==> src/rtl/lif_neuron_if.sv <==
// -----------------------------------------------------------------------------
// lif_neuron_if
//   Bundles the per-neuron stimulus, configuration and result signals of a
//   leaky integrate-and-fire neuron so that a driver and the neuron core can be
//   connected with a single port.
//
// Parameters
//   SYNAPSES        number of binary synapse inputs
//   THRESHOLD_BITS  unsigned threshold width; membrane width is THRESHOLD_BITS+4
//
// Signals (direction seen from the neuron, i.e. the slave modport)
//   enable            in   1 = membrane integrates this cycle, 0 = membrane holds
//   inputs            in   spike inputs, 1 = active synapse
//   weights           in   per-synapse weight, 1 = +1, 0 = -1
//   batchnorm_factor  in   unsigned scale, 2 = unity gain
//   batchnorm_addend  in   two's-complement addend (-8..+7)
//   shift             in   leak shift amount, 0 = no leak
//   threshold         in   unsigned firing threshold
//   is_spike          out  fire flag (membrane >= threshold)
//   spike_posedge     out  one-cycle pulse on a rising is_spike
//   spike_negedge     out  one-cycle pulse on a falling is_spike
//   membrane          out  signed membrane potential
//
// Modports
//   master  drives stimulus/configuration, observes results
//   slave   the neuron core
// -----------------------------------------------------------------------------
interface lif_neuron_if #(
  parameter int SYNAPSES       = 16,
  parameter int THRESHOLD_BITS = 5
);
  localparam int M = THRESHOLD_BITS + 4;

  logic                        enable;
  logic [SYNAPSES-1:0]         inputs;
  logic [SYNAPSES-1:0]         weights;
  logic [3:0]                  batchnorm_factor;
  logic [3:0]                  batchnorm_addend;
  logic [2:0]                  shift;
  logic [THRESHOLD_BITS-1:0]   threshold;
  logic                        is_spike;
  logic                        spike_posedge;
  logic                        spike_negedge;
  logic signed [M-1:0]         membrane;

  modport master (
    output enable,
    output inputs,
    output weights,
    output batchnorm_factor,
    output batchnorm_addend,
    output shift,
    output threshold,
    input  is_spike,
    input  spike_posedge,
    input  spike_negedge,
    input  membrane
  );

  modport slave (
    input  enable,
    input  inputs,
    input  weights,
    input  batchnorm_factor,
    input  batchnorm_addend,
    input  shift,
    input  threshold,
    output is_spike,
    output spike_posedge,
    output spike_negedge,
    output membrane
  );
endinterface

==> src/rtl/lif_neuron.sv <==
// -----------------------------------------------------------------------------
// lif_neuron
//   Leaky integrate-and-fire neuron with binary (+1/-1) synapse weights, a
//   batch-norm style scale/offset on the weighted input sum, shift-based leak
//   and reset-by-subtraction on firing.
//
//   Each enabled clock:
//     sum    = sum over active synapses of (+1 if weight=1 else -1)
//     bn     = ((sum * batchnorm_factor) >>> 1) + addend
//     u_next = u - (shift ? u >>> shift : 0) - (is_spike ? threshold : 0) + bn
//   u_next is formed at a width that cannot overflow and is then fitted back
//   to the membrane width M = THRESHOLD_BITS+4.
//
// Configuration macro
//   LIF_SATURATE_EN  defined:   u_next clamps to [-2^(M-1), 2^(M-1)-1]
//                    undefined: u_next wraps (two's-complement truncation)
//
// Parameters
//   SYNAPSES               number of binary synapse inputs (default 16)
//   THRESHOLD_BITS         unsigned threshold width (default 5)
//   BATCHNORM_ADDEND_BITS  internal width of the sign-extended addend (>= 4)
//
// Ports
//   clk    in  sole clock, rising edge
//   reset  in  synchronous active-high reset (membrane and edge history to 0)
//   nrn    lif_neuron_if.slave: stimulus/configuration in, spike flags and
//          membrane potential out
// -----------------------------------------------------------------------------
module lif_neuron #(
  parameter int SYNAPSES              = 16,
  parameter int THRESHOLD_BITS        = 5,
  parameter int BATCHNORM_ADDEND_BITS = 4
) (
  input  logic        clk,
  input  logic        reset,
  lif_neuron_if.slave nrn
);

  localparam int M      = THRESHOLD_BITS + 4;
  localparam int SUM_W  = $clog2(SYNAPSES) + 2;
  // Product of a SUM_W signed sum and a 4-bit unsigned factor.
  localparam int PROD_W = SUM_W + 5;
  localparam int ADD_W  = BATCHNORM_ADDEND_BITS;
  localparam int BN_W   = ((PROD_W > ADD_W) ? PROD_W : ADD_W) + 1;
  // Two guard bits cover u - leak - threshold + bn without overflow.
  localparam int FULL_W = ((M > BN_W) ? M : BN_W) + 2;

`ifdef LIF_SATURATE_EN
  localparam logic signed [FULL_W-1:0] U_MAX = FULL_W'((2 ** (M - 1)) - 1);
  localparam logic signed [FULL_W-1:0] U_MIN = FULL_W'(-(2 ** (M - 1)));
`endif

  // Net synaptic drive: +1 per excitatory active synapse, -1 per inhibitory.
  function automatic logic signed [SUM_W-1:0] weighted_sum(
    input logic [SYNAPSES-1:0] spikes,
    input logic [SYNAPSES-1:0] w
  );
    logic signed [SUM_W-1:0] acc;
    acc = '0;
    for (int i = 0; i < SYNAPSES; i++) begin
      if (spikes[i]) begin
        acc = w[i] ? (acc + SUM_W'(1)) : (acc - SUM_W'(1));
      end
    end
    return acc;
  endfunction

  // Scale by factor/2 (floor via arithmetic shift) and add the signed offset.
  // The 4-bit addend is sign-extended from its bit 3 to ADD_W bits.
  function automatic logic signed [BN_W-1:0] scale_input(
    input logic signed [SUM_W-1:0] sum,
    input logic        [3:0]       factor,
    input logic        [3:0]       addend
  );
    logic signed [PROD_W-1:0] sum_x;
    logic signed [PROD_W-1:0] fac_x;
    logic signed [PROD_W-1:0] prod;
    logic signed [3:0]        add4;
    logic signed [ADD_W-1:0]  add_x;
    sum_x = PROD_W'(sum);
    fac_x = $signed({{(PROD_W-4){1'b0}}, factor});
    prod  = sum_x * fac_x;
    add4  = addend;
    add_x = ADD_W'(add4);
    return BN_W'(prod >>> 1) + BN_W'(add_x);
  endfunction

  // Bring the full-width update back to the membrane width.
  function automatic logic signed [M-1:0] fit_membrane(
    input logic signed [FULL_W-1:0] v
  );
`ifdef LIF_SATURATE_EN
    if (v > U_MAX) begin
      return M'(U_MAX);
    end
    if (v < U_MIN) begin
      return M'(U_MIN);
    end
    return M'(v);
`else
    return M'(v);
`endif
  endfunction

  logic signed [M-1:0]      membrane_p0;
  logic                     prev_p0;

  logic signed [M-1:0]      thr_ext;
  logic                     is_spike;
  logic signed [SUM_W-1:0]  syn_sum;
  logic signed [BN_W-1:0]   bn;
  logic signed [M-1:0]      leak;
  logic signed [M-1:0]      thr_sub;
  logic signed [FULL_W-1:0] u_full;
  logic signed [M-1:0]      u_next;

  // Threshold is unsigned; the zero-extended copy is always non-negative, so
  // a signed compare against the membrane is exact.
  assign thr_ext  = $signed({4'b0000, nrn.threshold});
  assign is_spike = (membrane_p0 >= thr_ext);

  // ---- combinational update from membrane_p0 and the current inputs ----
  always_comb begin
    syn_sum = weighted_sum(nrn.inputs, nrn.weights);
    bn      = scale_input(syn_sum, nrn.batchnorm_factor, nrn.batchnorm_addend);

    // Shift 0 means "no leak", not "leak everything" (u >>> 0 would be u).
    leak = '0;
    if (nrn.shift != 3'd0) begin
      leak = membrane_p0 >>> nrn.shift;
    end

    thr_sub = '0;
    if (is_spike) begin
      thr_sub = thr_ext;
    end

    u_full = FULL_W'(membrane_p0) - FULL_W'(leak) - FULL_W'(thr_sub) + FULL_W'(bn);
    u_next = fit_membrane(u_full);
  end

  // ---- stage p0: membrane state and is_spike history ----
  always_ff @(posedge clk) begin
    if (reset) begin
      membrane_p0 <= '0;
      prev_p0     <= 1'b0;
    end else begin
      // Edge history follows is_spike every cycle, independent of enable.
      prev_p0 <= is_spike;
      if (nrn.enable) begin
        membrane_p0 <= u_next;
      end
    end
  end

  assign nrn.is_spike      = is_spike;
  assign nrn.spike_posedge = is_spike & ~prev_p0;
  assign nrn.spike_negedge = ~is_spike & prev_p0;
  assign nrn.membrane      = membrane_p0;

endmodule

==> src/flat_wrapper.sv <==
// flat-port wrapper written by rule: the top's interface ports become plain ports
module lif_neuron_flat 
#(
  parameter int SYNAPSES              = 16,
  parameter int THRESHOLD_BITS        = 5,
  parameter int BATCHNORM_ADDEND_BITS = 4
)
  (clk, reset, nrn_enable, nrn_inputs, nrn_weights, nrn_batchnorm_factor, nrn_batchnorm_addend, nrn_shift, nrn_threshold, nrn_is_spike, nrn_spike_posedge, nrn_spike_negedge, nrn_membrane);
  lif_neuron_if #(.SYNAPSES(SYNAPSES), .THRESHOLD_BITS(THRESHOLD_BITS)) nrn_i ();
  input  logic clk;
  input  logic reset;
  input wire logic [$bits(nrn_i.enable)-1:0] nrn_enable;
  input wire logic [$bits(nrn_i.inputs)-1:0] nrn_inputs;
  input wire logic [$bits(nrn_i.weights)-1:0] nrn_weights;
  input wire logic [$bits(nrn_i.batchnorm_factor)-1:0] nrn_batchnorm_factor;
  input wire logic [$bits(nrn_i.batchnorm_addend)-1:0] nrn_batchnorm_addend;
  input wire logic [$bits(nrn_i.shift)-1:0] nrn_shift;
  input wire logic [$bits(nrn_i.threshold)-1:0] nrn_threshold;
  output wire logic [$bits(nrn_i.is_spike)-1:0] nrn_is_spike;
  output wire logic [$bits(nrn_i.spike_posedge)-1:0] nrn_spike_posedge;
  output wire logic [$bits(nrn_i.spike_negedge)-1:0] nrn_spike_negedge;
  output wire logic [$bits(nrn_i.membrane)-1:0] nrn_membrane;
  assign nrn_i.enable = nrn_enable;
  assign nrn_i.inputs = nrn_inputs;
  assign nrn_i.weights = nrn_weights;
  assign nrn_i.batchnorm_factor = nrn_batchnorm_factor;
  assign nrn_i.batchnorm_addend = nrn_batchnorm_addend;
  assign nrn_i.shift = nrn_shift;
  assign nrn_i.threshold = nrn_threshold;
  assign nrn_is_spike = nrn_i.is_spike;
  assign nrn_spike_posedge = nrn_i.spike_posedge;
  assign nrn_spike_negedge = nrn_i.spike_negedge;
  assign nrn_membrane = nrn_i.membrane;
  lif_neuron #(.SYNAPSES(SYNAPSES), .THRESHOLD_BITS(THRESHOLD_BITS), .BATCHNORM_ADDEND_BITS(BATCHNORM_ADDEND_BITS)) u_core (.clk(clk), .reset(reset), .nrn(nrn_i));
endmodule
==> config.mk <==
export PLATFORM = ihp-sg13g2
export DESIGN_NAME = lif_neuron_flat
export DESIGN_NICKNAME = d
export VERILOG_FILES = /design/src/rtl/lif_neuron_if.sv /design/src/rtl/lif_neuron.sv /design/src/flat_wrapper.sv
export SDC_FILE = /design/constraint.sdc
export NUM_CORES = 1
export LEC_CHECK = 0
export ABC_AREA = 1
export ABC_CLOCK_PERIOD_IN_PS = 10500
export BUFFER_PORTS_ARGS = -buffer_cell sg13g2_buf_1
export CORE_AREA = 20 20 185 188
export DETAILED_ROUTE_END_ITERATION = 7
export DIE_AREA = 0 0 205 208
export SLEW_MARGIN = 25
export SYNTH_ARGS = -nofsm -noshare
export SYNTH_HDL_FRONTEND = slang
export SYNTH_SLANG_ARGS = --single-unit
==> constraint.sdc <==
create_clock -name clk -period 10.5 [get_ports clk]
set_input_delay 2.1 -clock clk [delete_from_list [all_inputs] [get_ports clk]]
set_output_delay 2.1 -clock clk [all_outputs]
set_load 0.03 [all_outputs]
==> impl_metrics.env, run 1 <==
export IMPL_setup_violations=0
export IMPL_routed_via_density=5.50
export IMPL_cts_tree="built"
export IMPL_routed_wl_um=17600
export IMPL_syn_inst=1029
export IMPL_slowest_delay_ns=0.19
export IMPL_die_y_um=208
export IMPL_crit_arrival_ns=9.60
export IMPL_vias=6064
export IMPL_tightestPinTransition_ns=0.228
export IMPL_synth_distinct_cells=29
export IMPL_area_delta_synth_final_pct=6.23
export IMPL_grt_pass1_vias=5839
export IMPL_io_buffers=62
export IMPL_wl_per_cell_um=16.0
export IMPL_post_route_period_util_pct=91.4
export IMPL_final_layout_size_suffix_gt1_share_pct=8.70
export IMPL_die_w_um=205
export IMPL_postCtsHoldBufs=0
export IMPL_drv_fanout=0
export IMPL_end_kind="flop"
export IMPL_cp_max_fo=5
export IMPL_firstDrtPassIters=4
export IMPL_finalClockSkew_ns=0.00163
export IMPL_grt_pass1_wl_um=30100
export IMPL_cp_required_ns=10.51
export IMPL_cpMostUsedCell="nand3_1"
export IMPL_place_hpwl_um=15500
export IMPL_clk_pin_slew_worst_paths_ns=0.02
export IMPL_synth_top_cell_area_share_pct=20.4
export IMPL_hold_viol_final=0
export IMPL_period_needed_ns=9.60
export IMPL_slew_violations=0
export IMPL_antenna_left=0
export IMPL_synth_commonest_cells="245 x nand2_1, 210 x nand3_1, 142 x inv_1, 65 x a21oi_1"
export IMPL_yosysMostFrequentCell="nand2_1"
export IMPL_ys_ff_latch=10
export IMPL_status="finished clean"
export IMPL_grt_overflow=0
export IMPL_fin_hold_ws_ns=0.369
export IMPL_start_util_pct=34.8
export IMPL_cts_inserted_buffers=3
export IMPL_clock_sinks=10
export IMPL_grt_max_degree=9
export IMPL_die_area_um2=42600
export IMPL_routabilityCongestion=0.510
export IMPL_yosys_area_top_type="nand3_1"
export IMPL_netlist_area_um2=9320
export IMPL_antenna_cells=0
export IMPL_rows=43
export IMPL_cts_max_level=1
export IMPL_instances_no_fill=1103
export IMPL_cts_root_buf="buf_8"
export IMPL_drc=0
export IMPL_slowest_stage="nand3_1"
export IMPL_hold_path_class="reg -> reg"
export IMPL_synth_flop_cell="dfrbpq_1"
export IMPL_tns_ns=0
export IMPL_drv_cap=0
export IMPL_final_nets=1156
export IMPL_worst_slew_margin_rel_pct=90.9
export IMPL_antenna_found_initial=0
export IMPL_grt_usage_pct=5.40
export IMPL_clk_latency_ns=0.12
export IMPL_core_area_um2=26800
export IMPL_worstSetupStartpointType="input pin"
export IMPL_cts_path_max_buffers=2
export IMPL_critPathKind="in -> reg"
export IMPL_drtIter0Drc=228
export IMPL_synthTopCellsByArea="nand3_1 20%, nand2_1 19%, xnor2_1 9.5%, inv_1 8.3%, nand2_2 7.1%"
export IMPL_pin_count=63
export IMPL_utilization_pct=37.0
export IMPL_fmax_ghz=0.104
export IMPL_ys_warn_count=1
export IMPL_postSynthAreaPerCell_um2=9.05
export IMPL_seq_area_frac_synth_pct=5.26
export IMPL_placed_cells=1087
export IMPL_nWellTaps=0
[cell type report]
type	instances	area, um2
flip-flops and latches	10	490
inverters	148	816
tie cells	10	72.6
clock buffers	3	70.8
fillers	1904	16900
repair buffers	83	611
multi-input cells	849	7840
[layout by cell type (no fill, tap or decap), types with 2 or more instances in the layout]
master      n
buf_8       3
or2_1       2
o21ai_1    53
inv_2       6
nand4_1     2
nor2_1     54
nor2b_2     3
a22oi_1     3
inv_1     142
a21o_1      4
nor3_1      4
nor2_2      7
a21oi_1    64
nand3b_1    7
nand2b_1   25
xnor2_1    61
and2_1      6
tiehi      10
xor2_1     15
buf_1      81
dfrbpq_1   10
nand2_2    62
nand3_1   210
a21oi_2    10
nand2_1   244
nor2b_1     9
nand2b_2    3
[critical path: cells and delay by family]
family                 cells  cell delay, ns
AOI/OAI and AO/OA          2            0.23
buffers and inverters      8            0.59
and+or+nand+nor           85            6.70
[sequential cells by signal, indices dropped and copies added, names as in the netlist]
| register | count |
|---|---|
| u_core.prev_p0 | 1 |
| u_core.nrn.membrane | 9 |
[path summary, 6_finish.rpt]
kind	depth (start not counted)	slack [ns]	to	from
setup / recovery	95	0.90	u_core.nrn.membrane[8]$_SDFFE_PP0P_	nrn_inputs[1]
hold / removal	2	0.37	u_core.nrn.membrane[6]$_SDFFE_PP0P_	u_core.nrn.membrane[6]$_SDFFE_PP0P_
setup reg to reg	31	7.36	u_core.nrn.membrane[8]$_SDFFE_PP0P_	u_core.nrn.membrane[1]$_SDFFE_PP0P_
hold reg to reg	2	0.37	u_core.nrn.membrane[6]$_SDFFE_PP0P_	u_core.nrn.membrane[6]$_SDFFE_PP0P_
[through the flow]
stage          worst slack (ns)  cell area (um2)
2_1_floorplan              1.99             9380
3_3_place_gp               1.09             9710
3_5_place_dp              0.865             9710
4_1_cts                   0.972             9780
5_1_grt                  -0.104             9900
6_report                  0.903             9900
[cells by family (layout without fill, tap and decap cells)]
family | after synthesis | after routing | synth area share, %
AOI/OAI and AO/OA | 135 | 135 | 13.9
xor gates and xnor gates | 76 | 76 | 11.8
DFF | 10 | 10 | 5.26
and+or+nand+nor | 638 | 638 | 58.2
other | 1 | 10 | 0.0779
buffers and inverters | 169 | 234 | 10.7
[layer usage]
metal / vias up / GRT usage, % / routed length, um / part of all wire (%)
Metal5: - / 0 / 0 / 0
Metal4: 0 / 0 / 260 / 1.5
Metal3: 70 / 8.21 / 7170 / 41
Metal2: 2537 / 14.1 / 10200 / 58
Metal1: 3457 / - / - / -
[timing repair]
action	CTS	global route
setup buffers	0	13
endpoints found under the setup margin	0	2
gates resized for setup	0	3
Power of run 1 is not shown: default switching activity piles up to over one toggle a cycle in this logic, so the estimate is an artifact.
==> inputs of run 2 (changes only) <==
Settings changed: CORE_AREA 20 20 185 188 to 35 35 200 203, DIE_AREA 0 0 205 208 to 0 0 235 238.
==> run 2 against run 1 <==
Effect of this change: final cell count about the same; critical endpoint unchanged; critical path depth down 3; sequential cell count unchanged.
==> impl_metrics.env, run 2 (synthesis gave the netlist of run 1 again) <==
export IMPL_cp_required_ns=10.51
export IMPL_grt_usage_pct=4.26
export IMPL_die_y_um=238
export IMPL_fin_area_um2=9900
export IMPL_clk_latency_ns=0.12
export IMPL_post_route_period_util_pct=90.5
export IMPL_routed_via_density=5.51
export IMPL_wl_per_cell_um=16.8
export IMPL_cp_max_fo=5
export IMPL_hold_path_class="reg -> reg"
export IMPL_slew_violations=0
export IMPL_cpMostUsedCell="nand2_2"
export IMPL_cts_root_buf="buf_8"
export IMPL_cts_path_max_buffers=2
export IMPL_antenna_cells=0
export IMPL_drtIter0Drc=226
export IMPL_antenna_left=0
export IMPL_grt_overflow=0
export IMPL_utilization_pct=37.0
export IMPL_dpl_instance_area_um2=9710
export IMPL_period_needed_ns=9.50
export IMPL_grt_pass1_wl_um=31000
export IMPL_start_util_pct=34.8
export IMPL_highest_layer="Metal4"
export IMPL_die_area_um2=55900
export IMPL_cts_tree="built"
export IMPL_area_delta_synth_final_pct=6.23
export IMPL_placed_cells=1087
export IMPL_status="finished clean"
export IMPL_worstSetupStartpointType="input pin"
export IMPL_route_metal4_wl_um=325
export IMPL_setup_violations=0
export IMPL_drv_cap=0
export IMPL_drv_fanout=0
export IMPL_final_nets=1157
export IMPL_place_hpwl_um=16700
export IMPL_vias=6086
export IMPL_fmax_ghz=0.105
export IMPL_tightestPinTransition_ns=0.226
export IMPL_pre_cts_ws_ns=0.830
export IMPL_instances_no_fill=1104
export IMPL_die_w_um=235
export IMPL_routed_wl_um=18600
export IMPL_nWellTaps=0
export IMPL_hold_viol_final=0
export IMPL_antenna_found_initial=0
export IMPL_firstDrtPassIters=5
export IMPL_crit_arrival_ns=9.51
export IMPL_pin_count=63
export IMPL_grt_max_degree=9
export IMPL_io_buffers=62
export IMPL_routabilityCongestion=0.509
export IMPL_clock_sinks=10
export IMPL_core_area_um2=26800
export IMPL_slowest_delay_ns=0.18
export IMPL_drc=0
export IMPL_wl_metal3_um=7820
export IMPL_cts_max_level=1
export IMPL_final_layout_size_suffix_gt1_share_pct=8.61
export IMPL_wirelength_metal2_um=10400
export IMPL_grt_pass1_vias=5717
export IMPL_fillCellCount=1903
export IMPL_postCtsHoldBufs=0
export IMPL_layout_common_cells="243 x nand2_1, 210 x nand3_1, 142 x inv_1, 83 x buf_1, 64 x a21oi_1"
export IMPL_finalClockSkew_ns=0.000798
export IMPL_clk_pin_slew_worst_paths_ns=0.03
export IMPL_rows=43
export IMPL_cts_inserted_buffers=3
export IMPL_end_kind="flop"
export IMPL_worst_slew_margin_rel_pct=91.0
export IMPL_mostFrequentLayoutCell="nand2_1"
export IMPL_setup_ws_ns=1.00
export IMPL_largest_reg_flops=9
export IMPL_slowest_stage="nand3_1"
export IMPL_critPathKind="in -> reg"
run 2: metal layers:
| layer | up-vias | track usage (%) |
|---|---|---|
| Metal3 | 65 | 6.80 |
| Metal1 | 3453 | - |
| Metal4 | 0 | 0 |
| Metal2 | 2568 | 10.6 |
| Metal5 | - | 0 |
run 2: cell type report:
type / count / area [um2] / area share [%]
Timing Repair Buffer: 84 / 611 / 6.18
Sequential cell: 10 / 490 / 4.95
Tie cell: 10 / 72.6 / 0.733
Clock buffer: 3 / 70.8 / 0.715
Multi-Input combinational cell: 849 / 7840 / 79.2
Inverter: 148 / 816 / 8.25
run 2: what timing repair did:
item / in CTS / in global routing
setup buffers: 0 / 14
endpoints found under the hold margin: 0 / 0
endpoints found under the setup margin: 0 / 2
resized for setup: 0 / 3
run 2: worst paths after layout:
path,start,endpoint,slack (ns),cells after the start
hold / removal,u_core.nrn.membrane[6]$_SDFFE_PP0P_,u_core.nrn.membrane[6]$_SDFFE_PP0P_,0.36,2
setup / recovery,nrn_inputs[0],u_core.nrn.membrane[8]$_SDFFE_PP0P_,1.00,92
setup reg to reg,u_core.nrn.membrane[1]$_SDFFE_PP0P_,u_core.nrn.membrane[8]$_SDFFE_PP0P_,7.28,31
hold reg to reg,u_core.nrn.membrane[6]$_SDFFE_PP0P_,u_core.nrn.membrane[6]$_SDFFE_PP0P_,0.36,2
run 2: per-stage QoR:
stage / setup TNS [ns] / hold WS (ns)
finish: 0 / 0.364
global route: -0.00833 / 0.393
CTS: 0 / 0.373
detailed placement: 0 / 0.366
global placement: 0 / 0.361
floorplan: 0 / 0.409
run 2: critical path: cells and delay by family:
family / cells / cell delay [ns]
XOR/XNOR: 2 / 0.29
AND/OR/NAND/NOR: 88 / 6.93
buffers and inverters: 1 / 0.08
AO/OA/AOI/OAI: 1 / 0.10
Power of run 2 is left out for the same reason.
==> inputs of run 3 (changes only) <==
Settings changed: PLACE_DENSITY set to 0.6.
==> run 3 against run 2 <==
Effect of this change: global-route usage hardly changed; non-clock buffer count is 5 higher; via count is 0.36% higher; sequential cell count stayed put; critical path type unchanged; largest cell class unchanged; highest routed layer unchanged.
==> impl_metrics.env, run 3 (synthesis gave the netlist of run 1 again) <==
export IMPL_routed_via_density=5.51
export IMPL_die_area_um2=55900
export IMPL_pin_count=63
export IMPL_grt_max_degree=9
export IMPL_die_w_um=235
export IMPL_mostFrequentLayoutCell="nand2_1"
export IMPL_fin_hold_ws_ns=0.359
export IMPL_place_hpwl_um=16500
export IMPL_routabilityCongestion=0.506
export IMPL_slowest_stage="nand3_1"
export IMPL_placed_cells=1087
export IMPL_io_buffers=62
export IMPL_firstDrtPassIters=5
export IMPL_drv_cap=0
export IMPL_slowest_delay_ns=0.18
export IMPL_critPathKind="in -> reg"
export IMPL_clock_sinks=10
export IMPL_area_delta_synth_final_pct=6.72
export IMPL_clk_latency_ns=0.12
export IMPL_cp_max_fo=5
export IMPL_clk_pin_slew_worst_paths_ns=0.02
export IMPL_slew_violations=0
export IMPL_instances_no_fill=1109
export IMPL_finalClockSkew_ns=0.000450
export IMPL_cp_startpoint="nrn_inputs[0]"
export IMPL_worstSetupStartpointType="input pin"
export IMPL_pre_cts_ws_ns=0.919
export IMPL_rows=43
export IMPL_grt_pass1_vias=5994
export IMPL_setup_ws_ns=0.982
export IMPL_period_needed_ns=9.52
export IMPL_fillCellCount=1913
export IMPL_drv_fanout=0
export IMPL_cts_max_level=1
export IMPL_start_util_pct=34.8
export IMPL_worst_slew_margin_rel_pct=90.8
export IMPL_cts_path_max_buffers=2
export IMPL_final_layout_size_suffix_gt1_share_pct=8.66
export IMPL_antenna_found_initial=0
export IMPL_nWellTaps=0
export IMPL_min_from="u_core.nrn.membrane[6]$_SDFFE_PP0P_"
export IMPL_setup_violations=0
export IMPL_die_y_um=238
export IMPL_drtIter0Drc=241
export IMPL_cp_required_ns=10.51
export IMPL_antenna_left=0
export IMPL_cts_root_buf="buf_8"
export IMPL_final_nets=1162
export IMPL_vias=6108
export IMPL_status="finished clean"
export IMPL_drc=0
export IMPL_fmax_ghz=0.105
export IMPL_cts_tree="built"
export IMPL_largest_reg_flops=9
export IMPL_core_area_um2=26800
export IMPL_wl_per_cell_um=16.9
export IMPL_grt_overflow=0
export IMPL_grt_pass1_wl_um=31400
export IMPL_grt_usage_pct=4.30
export IMPL_hold_path_class="reg -> reg"
export IMPL_end_kind="flop"
export IMPL_tightestPinTransition_ns=0.230
export IMPL_crit_arrival_ns=9.53
export IMPL_cts_inserted_buffers=3
export IMPL_antenna_cells=0
export IMPL_postCtsHoldBufs=0
export IMPL_hold_viol_final=0
export IMPL_layout_common_cells="245 x nand2_1, 210 x nand3_1, 142 x inv_1, 86 x buf_1, 65 x a21oi_1"
export IMPL_cpMostUsedCell="nand3_1"
export IMPL_post_route_period_util_pct=90.7
export IMPL_r2r_start="u_core.nrn.membrane[2]$_SDFFE_PP0P_"
export IMPL_routed_wl_um=18800
run 3: layout make-up:
type	count	area (um2)	area share (%)
sequential	10	490	4.93
tie	10	72.6	0.730
clock buffer	3	70.8	0.712
inverter	148	816	8.21
timing repair buffer	89	662	6.66
multi-input combinational	849	7830	78.8
run 3: through the flow:
stage	TNS [ns]	utilization (%)	cell area [um2]
6_report	0	37.2	9940
5_1_grt	-0.0902	37.2	9940
4_1_cts	0	36.6	9780
3_5_place_dp	0	36.3	9710
3_3_place_gp	0	36.3	9710
2_1_floorplan	0	-	9380
run 3: worst paths after layout:
path | depth (start not counted) | endpoint | slack, ns
max | 91 | u_core.nrn.membrane[8]$_SDFFE_PP0P_ | 0.98
min | 2 | u_core.nrn.membrane[6]$_SDFFE_PP0P_ | 0.36
max reg2reg | 31 | u_core.nrn.membrane[8]$_SDFFE_PP0P_ | 7.33
min reg2reg | 2 | u_core.nrn.membrane[6]$_SDFFE_PP0P_ | 0.36
run 3: routing by layer:
metal | wire length (um) | up-vias | share of wire (%) | GRT usage, %
Metal5 | 0 | - | 0 | 0
Metal4 | 334 | 0 | 1.8 | 0
Metal3 | 8090 | 69 | 43 | 7.14
Metal2 | 10300 | 2573 | 55 | 10.4
Metal1 | - | 3466 | - | -
run 3: worst max-delay path, delay by kind of cell:
kind            cells  cell delay (ns)
xor+xnor            2             0.29
simple gates       80             6.35
compound gates      3             0.33
buf+inv             6             0.43
run 3: repair_timing:
| action | CTS | global route |
|---|---|---|
| setup buffers | 0 | 19 |
| hold endpoints to repair | 0 | 0 |
| endpoints found under the setup margin | 0 | 2 |
| gates resized for setup | 0 | 2 |
Power of run 3 is left out for the same reason.
